===== src/rtl/button_pkg.sv =====
// Shared encodings for the button event logic: event codes and FSM states.
package button_pkg;

    typedef enum logic [1:0] {
        EVT_PRESS   = 2'd0,
        EVT_RELEASE = 2'd1,
        EVT_LONG    = 2'd2,
        EVT_REPEAT  = 2'd3
    } evt_code_t;

    typedef enum logic [1:0] {
        ST_IDLE = 2'd0,
        ST_DOWN = 2'd1,
        ST_HELD = 2'd2
    } state_t;

endpackage


===== src/rtl/button_events.sv =====
// Turns a debounced button level into PRESS/RELEASE/LONG/REPEAT events,
// held in a one-deep register with ready handshake and sticky overflow.
module button_events
    import button_pkg::*;
#(
    parameter int unsigned LONG_LIMIT   = 12000000,
    parameter int unsigned REPEAT_LIMIT = 1200000,
    parameter int unsigned COUNT_SIZE   = 24,
    parameter logic        ACTIVE_LOW   = 1'b0
) (
    input  logic       clk,
    input  logic       reset,
    input  logic       btn_in,
    output logic       pressed,
    output logic       evt_valid,
    output logic [1:0] evt_code,
    input  logic       evt_ready,
    output logic       overflow,
    input  logic       clr_overflow
);

    localparam logic [COUNT_SIZE-1:0] LONG_TERM = COUNT_SIZE'(LONG_LIMIT - 1);
    localparam logic [COUNT_SIZE-1:0] REP_TERM  =
        COUNT_SIZE'((REPEAT_LIMIT == 0) ? 0 : REPEAT_LIMIT - 1);

    logic                  act;
    state_t                state, state_next;
    logic [COUNT_SIZE-1:0] cnt, cnt_next;
    logic                  gen_valid;
    evt_code_t             gen_code;
    evt_code_t             code_q;
    logic                  load, drop;

    assign act      = btn_in ^ ACTIVE_LOW;
    assign evt_code = code_q;

    always_ff @(posedge clk or posedge reset) begin
        if (reset) begin
            state   <= ST_IDLE;
            cnt     <= '0;
            pressed <= 1'b0;
        end else begin
            state   <= state_next;
            cnt     <= cnt_next;
            pressed <= act;
        end
    end

    // Terminal compare is checked before the increment, so cnt never wraps.
    always_comb begin
        state_next = state;
        cnt_next   = cnt;
        gen_valid  = 1'b0;
        gen_code   = EVT_PRESS;
        case (state)
            ST_IDLE: begin
                if (act) begin
                    state_next = ST_DOWN;
                    cnt_next   = '0;
                    gen_valid  = 1'b1;
                    gen_code   = EVT_PRESS;
                end
            end
            ST_DOWN: begin
                if (!act) begin
                    state_next = ST_IDLE;
                    gen_valid  = 1'b1;
                    gen_code   = EVT_RELEASE;
                end else if (cnt == LONG_TERM) begin
                    state_next = ST_HELD;
                    cnt_next   = '0;
                    gen_valid  = 1'b1;
                    gen_code   = EVT_LONG;
                end else begin
                    cnt_next = cnt + 1'b1;
                end
            end
            ST_HELD: begin
                if (!act) begin
                    state_next = ST_IDLE;
                    gen_valid  = 1'b1;
                    gen_code   = EVT_RELEASE;
                end else if (REPEAT_LIMIT != 0) begin
                    if (cnt == REP_TERM) begin
                        cnt_next  = '0;
                        gen_valid = 1'b1;
                        gen_code  = EVT_REPEAT;
                    end else begin
                        cnt_next = cnt + 1'b1;
                    end
                end
            end
            default: begin
                state_next = ST_IDLE;
                cnt_next   = '0;
            end
        endcase
    end

    // A full register still accepts a new event in the cycle it is consumed.
    assign load = gen_valid && (!evt_valid || evt_ready);
    assign drop = gen_valid && evt_valid && !evt_ready;

    always_ff @(posedge clk or posedge reset) begin
        if (reset) begin
            evt_valid <= 1'b0;
            code_q    <= EVT_PRESS;
            overflow  <= 1'b0;
        end else begin
            if (load) begin
                evt_valid <= 1'b1;
                code_q    <= gen_code;
            end else if (evt_valid && evt_ready) begin
                evt_valid <= 1'b0;
            end
            if (drop) begin
                overflow <= 1'b1;
            end else if (clr_overflow) begin
                overflow <= 1'b0;
            end
        end
    end

endmodule


===== config.mk =====
export PLATFORM = asap7
export DESIGN_NAME = button_events
export DESIGN_NICKNAME = d
export VERILOG_FILES = /design/src/rtl/button_pkg.sv /design/src/rtl/button_events.sv
export SDC_FILE = /design/constraint.sdc
export NUM_CORES = 1
export LEC_CHECK = 0
export ABC_AREA = 1
export BUFFER_PORTS_ARGS = -buffer_cell BUFx4_ASAP7_75t_R
export CAP_MARGIN = 5
export CORE_UTILIZATION = 40
export CORNER = TC
export DETAILED_ROUTE_END_ITERATION = 10
export PLACE_DENSITY = 0.6
export SLEW_MARGIN = 10
export SYNTH_ARGS = -nofsm -noshare
export SYNTH_HDL_FRONTEND = slang
export SYNTH_SLANG_ARGS = --single-unit

===== constraint.sdc =====
# times in ps, capacitances in fF
create_clock -name clk -period 320 [get_ports clk]
set_input_delay 48 -clock clk [delete_from_list [all_inputs] [get_ports clk]]
set_output_delay 48 -clock clk [all_outputs]
set_load 5 [all_outputs]

---- After elaboration in Yosys (flattened, before gate mapping) ----
Index checks and enable logic that the tools add are counted.
word-level totals
  bits in registers ....................... 31
  output and inout port bits .............. 5
  input port bits ......................... 5
  logic and storage cells ................. 54
operators by class
  $add $sub $neg .......................... 1
  reductions and logical operators ........ 12
  mux-type cells .......................... 26
  eq/ne operators ......................... 9
operators with widths
  kind                     number
  $mux W24                 5
  $pmux W24 S3             1
  $add A24 B1 Y24 const B  1
  $eq A24 B21 Y1 const B   1
  $eq A24 B24 Y1 const B   1
  $mux W2                  8
  $mux W1                  9
  $ne A2 B2 Y1 const B     4
  $pmux W2 S3              1
  $reduce_and A3 Y1        2
  $logic_and A1 B1 Y1      4
  $pmux W2 S2              1
  $reduce_bool A2 Y1       2
  $ne A3 B3 Y1 const B     1
  $pmux W1 S3              1
  $eq A2 B1 Y1 const B     1
  $eq A2 B2 Y1 const B     1
  $logic_not A1 Y1         2
  $logic_not A2 Y1         1
  $logic_or A1 B1 Y1       1

---- Depth between registers and ports, before layout ----
Gate-level depths: netlist of the first run.
  word-level depth ........................ 7
  depth in mapped cells ................... 11
  gate-level depth less buffers ........... 10

---- Worst setup path after synthesis of the first run ----
Ideal clock, no wire load.
  path kind ............................... flip-flop to flip-flop
  start point ............................. register cnt[20]
  end point ............................... register cnt[15]
  arrival ................................. 279.5 ps
  buffers on the path ..................... 1
  data required time ...................... 301.0 ps
  stages on the path, launching flop included .. 9
  slack ................................... 21.5 ps
  setup time .............................. 19.0 ps
  period minus slack after synthesis ...... 298.5 ps
  path through ............................ DFFASRHQNx1 > NOR2x1 > NAND2x1 > NOR2x1 > NAND2x1 > OAI21x1 > NAND3x2 > BUFx12f > AND3x4
on the way
  word-level cells in the longest chain between the ends .. 4
  elaborated cells on any way between the ends .. 7
  those cells by class .................... eq/ne: 2; mux: 5
RTL lines
  item                                                     line                                      text
  start, declared                                          button_events.sv:28                       logic [COUNT_SIZE-1:0] cnt, cnt_next;
  start signal, assigned                                   button_events.sv:44                       cnt <= cnt_next;
  $eq A24 B21 Y1 / $eq A24 B24 Y1 (equally long branches)  button_events.sv:84, button_events.sv:69
  $mux W24, on equally long branches                       button_events.sv:84, button_events.sv:69
  $mux W24, on equally long branches                       button_events.sv:79, button_events.sv:65
  $pmux W24 S3 (*)                                         button_events.sv:55                       case (state)
Every way passes the cells marked *; elsewhere a longest branch is shown, timed or not. The select of a mux whose other input is x is not followed.
A chain may end at the register's enable or synchronous reset.

---- Final worst setup path of the first run ----
  start point ............................. register cnt[4]
  end point ............................... register cnt[23]
on the way
  word-level cells in the longest chain between the ends .. 4
  elaborated cells on any way between the ends .. 8
  those cells by class .................... add/sub: 1; eq/ne: 2; mux: 5
RTL lines
  item                                     line
  $add A24 B1 Y24 (tied with other cells)  button_events.sv:75, button_events.sv:89
  $mux W24, on equally long branches       button_events.sv:84, button_events.sv:69
  $mux W24, on equally long branches       button_events.sv:79, button_events.sv:65
  $pmux W24 S3 (*)                         button_events.sv:55
Marks and branches as above.

==> out/qor.csv, run 1 <==
metric,value,unit
fin_crit,308,ps
max_cap_violations,0,
place.gp.congestion,0.515,
status,finished clean,
core_area,86.3,um^2
setup_tns,0,ps
track_usage,6.01,%
first_pass_iters,2,
clock_path_buffers,2,
ir_drop,0.00174,V
port_buffers,9,
clkTransAtPathRegs,30,ps
p_clk_share,39.4,%
grt_max_degree,32,
layout_common_cells,"47 x NAND2x1, 45 x NOR2x1, 35 x INVx1, 31 x DFFASRHQNx1, 31 x TIEHIx1",
crit_fanout,6,
grt_remaining_overflow,0,
dieArea,131,um^2
r2r_cells,9,
worstSetupPathType,reg2reg,
grt_pass1_vias,2156,
rows,34,
synth.area.top_cells,"DFFASRHQNx1 33%, NAND2x1 12%, NOR2x1 11%",
finalWirelength,609,um
skew,4.88,ps
synth_top_area_cell,DFFASRHQNx1,
critPathLaunchType,flop,
slew_viol_final,0,
die_y,11.4,um
dr_wl_m4,29,um
die_width,11.4,um
ys_seq_area_share,32.9,%
final_common_cell,NAND2x1,
netlist.area_leader.share,32.9,%
avgSynthCellArea,0.130,um^2
worst_slack,12.2,ps
clk_latency,52,ps
holdBufCountCts,0,
final_hold_viol_count,0,
cp-endpoint,cnt[23]$_DFFE_PP0P_,
slew_headroom,68.8,%
viasPerCell,5.61,
cts_tree,built,
syn-instance-count,274,
drcViolationCount,0,
m2_length,262,um
p_switching,0.0000670,W
dp_hpwl,482,um
grt_pass1_wl,1030,um
r2r_start,cnt[4]$_DFFE_PP0P_,
hp-class,in2reg,
swShare,33.5,%
start_util,41.4,%
rsz0062_at_grt,false,
numClockSinks,31,
dr.first_iter.drc_count,39,
htreeDepth,2,
synth_seq_cells,31,
wl_per_cell,1.50,um
cp.arrival,342,ps
power.density,4770,nW/um^2
combPwrFrac,20.5,%
endpoint_kind,flop,
r2r_end,cnt[23]$_DFFE_PP0P_,
io_pins,10,
intPower,0.000133,W
holdWs,5.15,ps
vias,2279,
worstPathRequired,354,ps
place_ws,10.7,ps
area_growth,17.3,%
num_antenna_cells,0,
root_buffer,BUFx2,
leakage,33.2,nW
finalSetupViolCount,0,
drive_above_1_share,27.2,%
ff2ff_setup_slack,12,ps
worst_pin_slew,99.7,ps
ys_types,31,
layout.nets,343,
p_seq_share,40.0,%
min_period_over_period,96.2,%
yosysWarnings,1,
crit_start,cnt[4]$_DFFE_PP0P_,
wl_m3,305,um
fmax,3.25,GHz
syn_area,35.7,um^2
ant_nets,0,
cts-buffers-inserted,5,
worst min path at each step:
stage / to / from / cells past startpoint / slack, ps
floorplan: pressed$_DFF_PP0_ / btn_in / 0 / 38
global placement: overflow$_DFFE_PP0P_ / overflow$_DFFE_PP0P_ / 1 / 56
detailed placement: overflow$_DFFE_PP0P_ / overflow$_DFFE_PP0P_ / 1 / 57
CTS: pressed$_DFF_PP0_ / btn_in / 1 / 3
global route: pressed$_DFF_PP0_ / btn_in / 1 / 0.9
finish: pressed$_DFF_PP0_ / btn_in / 1 / 5
state kept, by name, indices dropped and copies added (netlist names):
register   flops
cnt           24
pressed        1
evt_code       2
evt_valid      1
state          2
overflow       1
power groups by stage:
stage / sequential (W) / combinational [W] / clock [W]
after floorplan: 0.0000825 / 0.0000322 / 0
after global placement: 0.0000829 / 0.0000391 / 0
after detailed placement: 0.0000829 / 0.0000394 / 0
after CTS: 0.0000805 / 0.0000395 / 0.0000812
after global routing: 0.0000803 / 0.0000432 / 0.0000839
final: 0.0000800 / 0.0000410 / 0.0000788
routing by layer:
layer | GRT usage (%) | up-vias | share of wire (%)
M4 | 1.38 | 12 | 4.8
M5 | 1.59 | 0 | 2.0
M3 | 12.1 | 59 | 50
M1 | - | 941 | -
M7 | 0 | - | 0
M2 | 14.2 | 1267 | 43
M6 | 0 | 0 | 0
cell usage after synthesis, drive strengths merged:
cell,number
XNOR2,1
OR3,4
DFFASRHQN,31
OAI21,16
NAND3,7
INV,40
AND2,17
OA21,4
NOR2,51
NAND2,50
NOR3,6
AND3,21
XOR2,2
AOI211,2
AO21,5
AOI21,5
TIEHI,1
BUF,9
OA211,1
OR4,1
final cells by class:
| class | instances | area (um^2) |
|---|---|---|
| Clock buffer | 7 | 0.744 |
| Fill cell | 471 | 44.4 |
| Inverter | 40 | 1.90 |
| Multi-Input combinational cell | 193 | 20.8 |
| Sequential cell | 31 | 11.8 |
| Tap cell | 68 | 1.98 |
| Tie cell | 31 | 1.36 |
| Timing Repair Buffer | 36 | 3.37 |
logic make-up after synthesis:
| kind of cell | count (synthesis) | synth area share [%] |
|---|---|---|
| compound gates | 33 | 10.5 |
| xor+xnor | 3 | 1.35 |
| buf+inv | 49 | 8.74 |
| flops | 31 | 32.9 |
| other cells | 1 | 0.123 |
| simple gates | 157 | 46.3 |
critical path, cell delays in order, from the launching register on:
cell         delay, ps
DFFASRHQNx1         74
NOR2x2              26
NAND2x2             22
NOR2x2              22
NAND2x1             22
NOR2x2              29
NAND2x2             27
NOR3x1              25
AND2x2              30
NOR2x2              10
repair_timing:
item                                   in CTS  in global routing
resized for setup                           0                  1
setup endpoints to repair                   0                 10
endpoints found under the hold margin       0                  0
setup buffers                               0                 13
per-stage QoR:
| step | instance area [um^2] | total power [W] | utilization [%] | std cells |
|---|---|---|---|---|
| floorplan | 37.0 | 0.000115 | - | 304 |
| global placement | 39.9 | 0.000122 | 46.3 | 386 |
| detailed placement | 39.9 | 0.000122 | 46.3 | 386 |
| CTS | 40.6 | 0.000201 | 47.1 | 393 |
| global route | 41.9 | 0.000207 | 48.5 | 406 |
| finish | 41.9 | 0.000200 | 48.5 | 406 |
Note: power is estimated with default switching activity, not from simulation.
==> run 2, diff against run 1 <==
--- a/config.mk
+++ b/config.mk
@@ -11,7 +11,7 @@
 export CORE_UTILIZATION = 40
 export CORNER = TC
 export DETAILED_ROUTE_END_ITERATION = 10
-export PLACE_DENSITY = 0.6
+export PLACE_DENSITY = 0.62
 export SLEW_MARGIN = 10
 export SYNTH_ARGS = -nofsm -noshare
 export SYNTH_HDL_FRONTEND = slang
==> constraint.sdc (replaced) <==
# times in ps, capacitances in fF
create_clock -name clk -period 249 [get_ports clk]
set_input_delay 37.35 -clock clk [delete_from_list [all_inputs] [get_ports clk]]
set_output_delay 37.35 -clock clk [all_outputs]
set_load 5 [all_outputs]
==> out/qor.csv, run 2 (synthesis gave the netlist of run 1 again) <==
metric,value,unit,change
fin_crit,283,ps,-25.1 ps
start_util,41.4,%,unchanged
leakage,47.2,nW,+42%
dieArea,131,um^2,unchanged
max_cap_violations,0,,unchanged
slew_headroom,70.3,%,+1.4 points
finalSetupViolCount,27,,+27
die_width,11.4,um,unchanged
crit_family,simple AND/OR/NAND/NOR gates,,
cp.arrival,318,ps,-24 ps
critPathBufInv,1,,+1
wl_m3,349,um,+14%
cpMostUsedCell,NAND2x1,,
n_fill_cell,488,,+3.6%
path_cells,"AND2x2, NAND2x1, NOR2x1, NAND2x1, OAI21x1, NAND3x2, BUFx6f, AND3x1",,
power.density,5510,nW/um^2,+15%
grt_pass1_vias,2456,,+14%
critPathLaunchType,flop,,
cp.depth,8,,-1
p_seq_share,38.0,%,-2.0 points
combPwrFrac,23.6,%,+3.1 points
num_antenna_cells,0,,unchanged
endpoint_kind,flop,,
track_usage,6.49,%,+0.47 points
setup_tns,-716,ps,-716 ps
io_pins,10,,unchanged
root_buffer,BUFx2,,
p_clk_share,38.4,%,-1.0 points
drive_above_1_share,43.3,%,+16 points
numClockSinks,31,,unchanged
r2r_cells,8,,-1
holdWs,10.6,ps,+5.45 ps
worst_pin_slew,95.2,ps,-4.56 ps
dp_hpwl,537,um,+11%
swShare,33.4,%,-0.10 points
hp-class,in2reg,,
finalInstanceArea,48.7,um^2,+16%
worst_slack,-33.7,ps,-45.9 ps
m2_length,276,um,+5.3%
crit_fanout,10,,+4
holdPathStages,2,,+1
dr_wl_m4,33,um,+14%
ant_nets,0,,unchanged
violations,negative setup slack,,
p_switching,0.0000897,W,+34%
slew_viol_final,0,,unchanged
dr.first_iter.drc_count,35,,-10%
clk_latency,52,ps,about the same
area_growth,36.4,%,
rows,34,,unchanged
skew,5.95,ps,+1.07 ps
worstSetupPathType,reg2reg,,
multi_input_area,21.5,um^2,+3.6%
clock_path_buffers,2,,unchanged
min_period_over_period,114,%,+17 points
finalWirelength,666,um,+9.4%
worstPathRequired,284,ps,-70 ps
intPower,0.000178,W,+34%
htreeDepth,2,,unchanged
grt_remaining_overflow,0,,unchanged
layout.nets,408,,+19%
grt_pass1_wl,1110,um,+8.2%
final_hold_viol_count,0,,unchanged
viasPerCell,5.39,,-3.9%
core_area,86.3,um^2,unchanged
power,0.000268,W,+34%
port_buffers,9,,unchanged
place_area,45.7,um^2,+14%
cts-buffers-inserted,5,,unchanged
place.gp.congestion,0.547,,+6.2%
clkTransAtPathRegs,33,ps,+3 ps
max_stage_delay,82,ps,+8 ps
grt_max_degree,32,,unchanged
max_flop_register,cnt,,
rsz0062_at_grt,true,,
vias,2545,,+12%
regArea,11.8,um^2,unchanged
cp_slowest_cell,DFFASRHQNx1,,
first_pass_iters,3,,+1
fmax,3.54,GHz,+8.9%
status,"complete, but fails checks",,
ir_drop,0.00233,V,+34%
largest_reg_flops,24,,unchanged
drcViolationCount,0,,unchanged
layout_common_cells,"86 x BUFx3, 44 x NOR2x1, 37 x NAND2x1, 31 x DFFASRHQNx1, 31 x TIEHIx1",,
die_y,11.4,um,unchanged
wl_per_cell,1.41,um,-5.9%
cts_tree,built,,
final_common_cell,BUFx3,,
==> run 2: worst register-to-register path: stages (launching register included) <==
cell and delay, ps:
DFFASRHQNx1 82, AND2x2 34, NAND2x1 15, NOR2x1 14
NAND2x1 16, OAI21x1 20, NAND3x2 26, BUFx6f 28
AND3x1 30
==> run 2: repair_timing <==
item | CTS | global route
hold endpoints to repair | 1 | 0
setup buffers | 10 | 7
resized for setup | 13 | 11
hold buffers | 1 | 0
pin swaps | 25 | 27
setup endpoints to repair | 30 | 30
==> run 2: layer usage <==
metal	part of all wire, %	track usage (%)	vias to the layer above
M7	0	0	-
M5	1.1	1.21	0
M6	0	0	0
M3	52	13.8	71
M4	5.0	1.44	8
M2	41	14.9	1394
M1	-	-	1072
==> run 2: per-stage QoR <==
step           util (%)  cells  setup slack [ps]
4_1_cts            55.3    466             -35.0
3_3_place_gp       52.9    449             -34.1
2_1_floorplan         -    304             -48.8
5_1_grt            56.4    472             -43.7
3_5_place_dp       52.9    449             -40.9
6_report           56.4    472             -33.7
==> run 2: path summary, 6_finish.rpt <==
check	slack, ps	start	to
min in group asynchronous	23	reset	cnt[2]$_DFFE_PP0P_
max in group asynchronous	195	reset	cnt[20]$_DFFE_PP0P_
min	11	btn_in	pressed$_DFF_PP0_
min reg2reg	54	overflow$_DFFE_PP0P_	overflow$_DFFE_PP0P_
max reg2reg	-34	cnt[10]$_DFFE_PP0P_	cnt[3]$_DFFE_PP0P_
max	-34	cnt[10]$_DFFE_PP0P_	cnt[3]$_DFFE_PP0P_
==> run 2: cell type report <==
cell class / count / share of cell area (%)
clock buffer: 8 / 1.62
inverter: 40 / 4.22
multi-input combinational: 193 / 44.2
sequential: 31 / 24.1
tap: 68 / 4.07
tie: 31 / 2.79
timing repair buffer: 101 / 18.9
==> run 2: power by group through the flow <==
stage | Clock (W) | Sequential [W] | Combinational, W
after global placement | 0 | 0.000106 | 0.0000589
after detailed placement | 0 | 0.000106 | 0.0000593
after global routing | 0.000108 | 0.000103 | 0.0000666
final | 0.000103 | 0.000102 | 0.0000634
after CTS | 0.000104 | 0.000102 | 0.0000625
after floorplan | 0 | 0.000106 | 0.0000417
==> run 3, diff against run 2 <==
--- a/config.mk
+++ b/config.mk
@@ -11,7 +11,6 @@
 export CORE_UTILIZATION = 40
 export CORNER = TC
 export DETAILED_ROUTE_END_ITERATION = 10
-export PLACE_DENSITY = 0.62
 export SLEW_MARGIN = 10
 export SYNTH_ARGS = -nofsm -noshare
 export SYNTH_HDL_FRONTEND = slang
==> out/qor.csv, run 3 (synthesis gave the netlist of run 1 again) <==
metric,value,unit,change
status,"complete, but fails checks",,
violations,negative setup slack,,
num_antenna_cells,0,,unchanged
p_seq_share,37.8,%,-0.2 points
dr_wl_m4,42,um,+27%
grt_max_degree,32,,unchanged
cp.arrival,317,ps,about the same
port_buffers,9,,unchanged
grt_remaining_overflow,0,,unchanged
clkTransAtPathRegs,31,ps,-2 ps
start_util,41.4,%,unchanged
setup_tns,-604,ps,+112 ps
final_hold_viol_count,0,,unchanged
worst_pin_slew,96.0,ps,+0.819 ps
clock_path_buffers,2,,unchanged
vias,2602,,+2.2%
crit_fanout,5,,-5
power.density,5560,nW/um^2,+0.86%
drcViolationCount,0,,unchanged
slew_viol_final,0,,unchanged
dp_hpwl,536,um,-0.32%
cts_tree,built,,
holdWs,10.5,ps,-0.135 ps
slew_headroom,70.0,%,-0.26 points
first_pass_iters,2,,-1
skew,4.04,ps,-1.91 ps
layout.nets,409,,+0.25%
power,0.000270,W,+0.47%
core_area,86.3,um^2,unchanged
die_y,11.4,um,unchanged
die_width,11.4,um,unchanged
p_switching,0.0000903,W,+0.68%
layout_common_cells,"85 x BUFx3, 44 x NOR2x1, 41 x NAND2x1",,
area_growth,35.9,%,
critPathLaunchType,flop,,
numClockSinks,31,,unchanged
p_clk_share,38.1,%,-0.3 points
track_usage,6.68,%,+0.20 points
max_cap_violations,0,,unchanged
viasPerCell,5.51,,+2.2%
cts-buffers-inserted,5,,unchanged
dieArea,131,um^2,unchanged
rsz0062_at_grt,true,,
finalWirelength,678,um,+1.8%
root_buffer,BUFx2,,
leakage,47.5,nW,+0.51%
finalInstanceArea,48.5,um^2,-0.39%
hp-class,in2reg,,
finalSetupViolCount,29,,+7.4%
rows,34,,unchanged
htreeDepth,2,,unchanged
ant_nets,0,,unchanged
final_common_cell,BUFx3,,
place.gp.congestion,0.558,,+1.9%
wl_per_cell,1.44,um,+1.8%
grt_pass1_vias,2452,,-0.16%
fmax,3.57,GHz,+0.84%
worst_slack,-31.3,ps,+2.35 ps
clk_latency,51,ps,about the same
endpoint_kind,flop,,
min_period_over_period,113,%,-0.94 points
swShare,33.5,%,+0.068 points
drive_above_1_share,41.8,%,-1.5 points
wl_m3,354,um,+1.4%
max_flop_register,cnt,,
intPower,0.000179,W,+0.37%
grt_pass1_wl,1140,um,+3.1%
worstSetupPathType,reg2reg,,
dr.first_iter.drc_count,31,,-11%
combPwrFrac,24.0,%,+0.4 points
worstPathRequired,285,ps,about the same
m2_length,274,um,-0.72%
io_pins,10,,unchanged
fin_crit,280,ps,-2.35 ps
ir_drop,0.00264,V,+13%
largest_reg_flops,24,,unchanged
utilization,56.2,%,-0.22 points
place_area,45.8,um^2,+0.26%
## run 3: changes by cell type in the layout (fill, tap and decap cells not counted), moves of 2 or more
cell / change
NAND2x2: -4
INVx1: +2
BUFx6f: +3
NAND2x1: +4
## run 3: power groups by stage
stage	combinational, W	clock, W	sequential (W)
6_report	0.0000647	0.000103	0.000102
5_1_grt	0.0000680	0.000108	0.000103
4_1_cts	0.0000648	0.000105	0.000102
3_5_place_dp	0.0000576	0	0.000106
3_3_place_gp	0.0000574	0	0.000106
2_1_floorplan	0.0000417	0	0.000106
## run 3: routing by layer
layer | global-route usage (%) | share of wire, %
M7 | 0 | 0
M6 | 0 | 0
M5 | 1.12 | 1.0
M4 | 1.47 | 6.2
M3 | 14.2 | 52
M2 | 15.5 | 40
## run 3: per-stage QoR
step	worst slack (ps)	cells
5_1_grt	-38.6	472
3_5_place_dp	-38.1	449
3_3_place_gp	-32.6	449
6_report	-31.3	472
2_1_floorplan	-48.8	304
4_1_cts	-28.9	469
## run 3: what timing repair did
action,in CTS,in global routing
gates resized for setup,9,2
hold buffers,1,0
hold endpoints to repair,1,0
setup buffers,12,3
setup endpoints to repair,30,30
pin swaps,24,12
## run 3: worst paths after layout
| kind | startpoint | to | slack [ps] | depth (start not counted) |
|---|---|---|---|---|
| min in group asynchronous | reset | cnt[0]$_DFFE_PP0P_ | 24 | 3 |
| max in group asynchronous | reset | cnt[23]$_DFFE_PP0P_ | 196 | 3 |
| worst min register to register | overflow$_DFFE_PP0P_ | overflow$_DFFE_PP0P_ | 55 | 1 |
| worst max register to register | cnt[5]$_DFFE_PP0P_ | cnt[14]$_DFFE_PP0P_ | -31 | 10 |
| worst min-delay path | clr_overflow | overflow$_DFFE_PP0P_ | 10 | 3 |
| worst max-delay path | cnt[5]$_DFFE_PP0P_ | cnt[14]$_DFFE_PP0P_ | -31 | 10 |
## run 3: layout make-up
type | instances | area (um^2)
well taps | 68 | 1.98
multi-input cells | 193 | 21.2
fillers | 477 | 37.8
tie cells | 31 | 1.36
flip-flops and latches | 31 | 11.8
clock buffers | 7 | 0.744
inverters | 40 | 1.97
repair buffers | 102 | 9.45
## run 3: worst max-delay path, stage by stage, from the launching register on
cell and delay (ps):
DFFASRHQNx1 74, NOR2x2 20, NAND2x2 14, NOR2x2 23, NAND2x2 14, NOR2x2 26, NAND2x2 19, BUFx6f 22
BUFx6f 16, NAND2x2 8, AND3x4 25
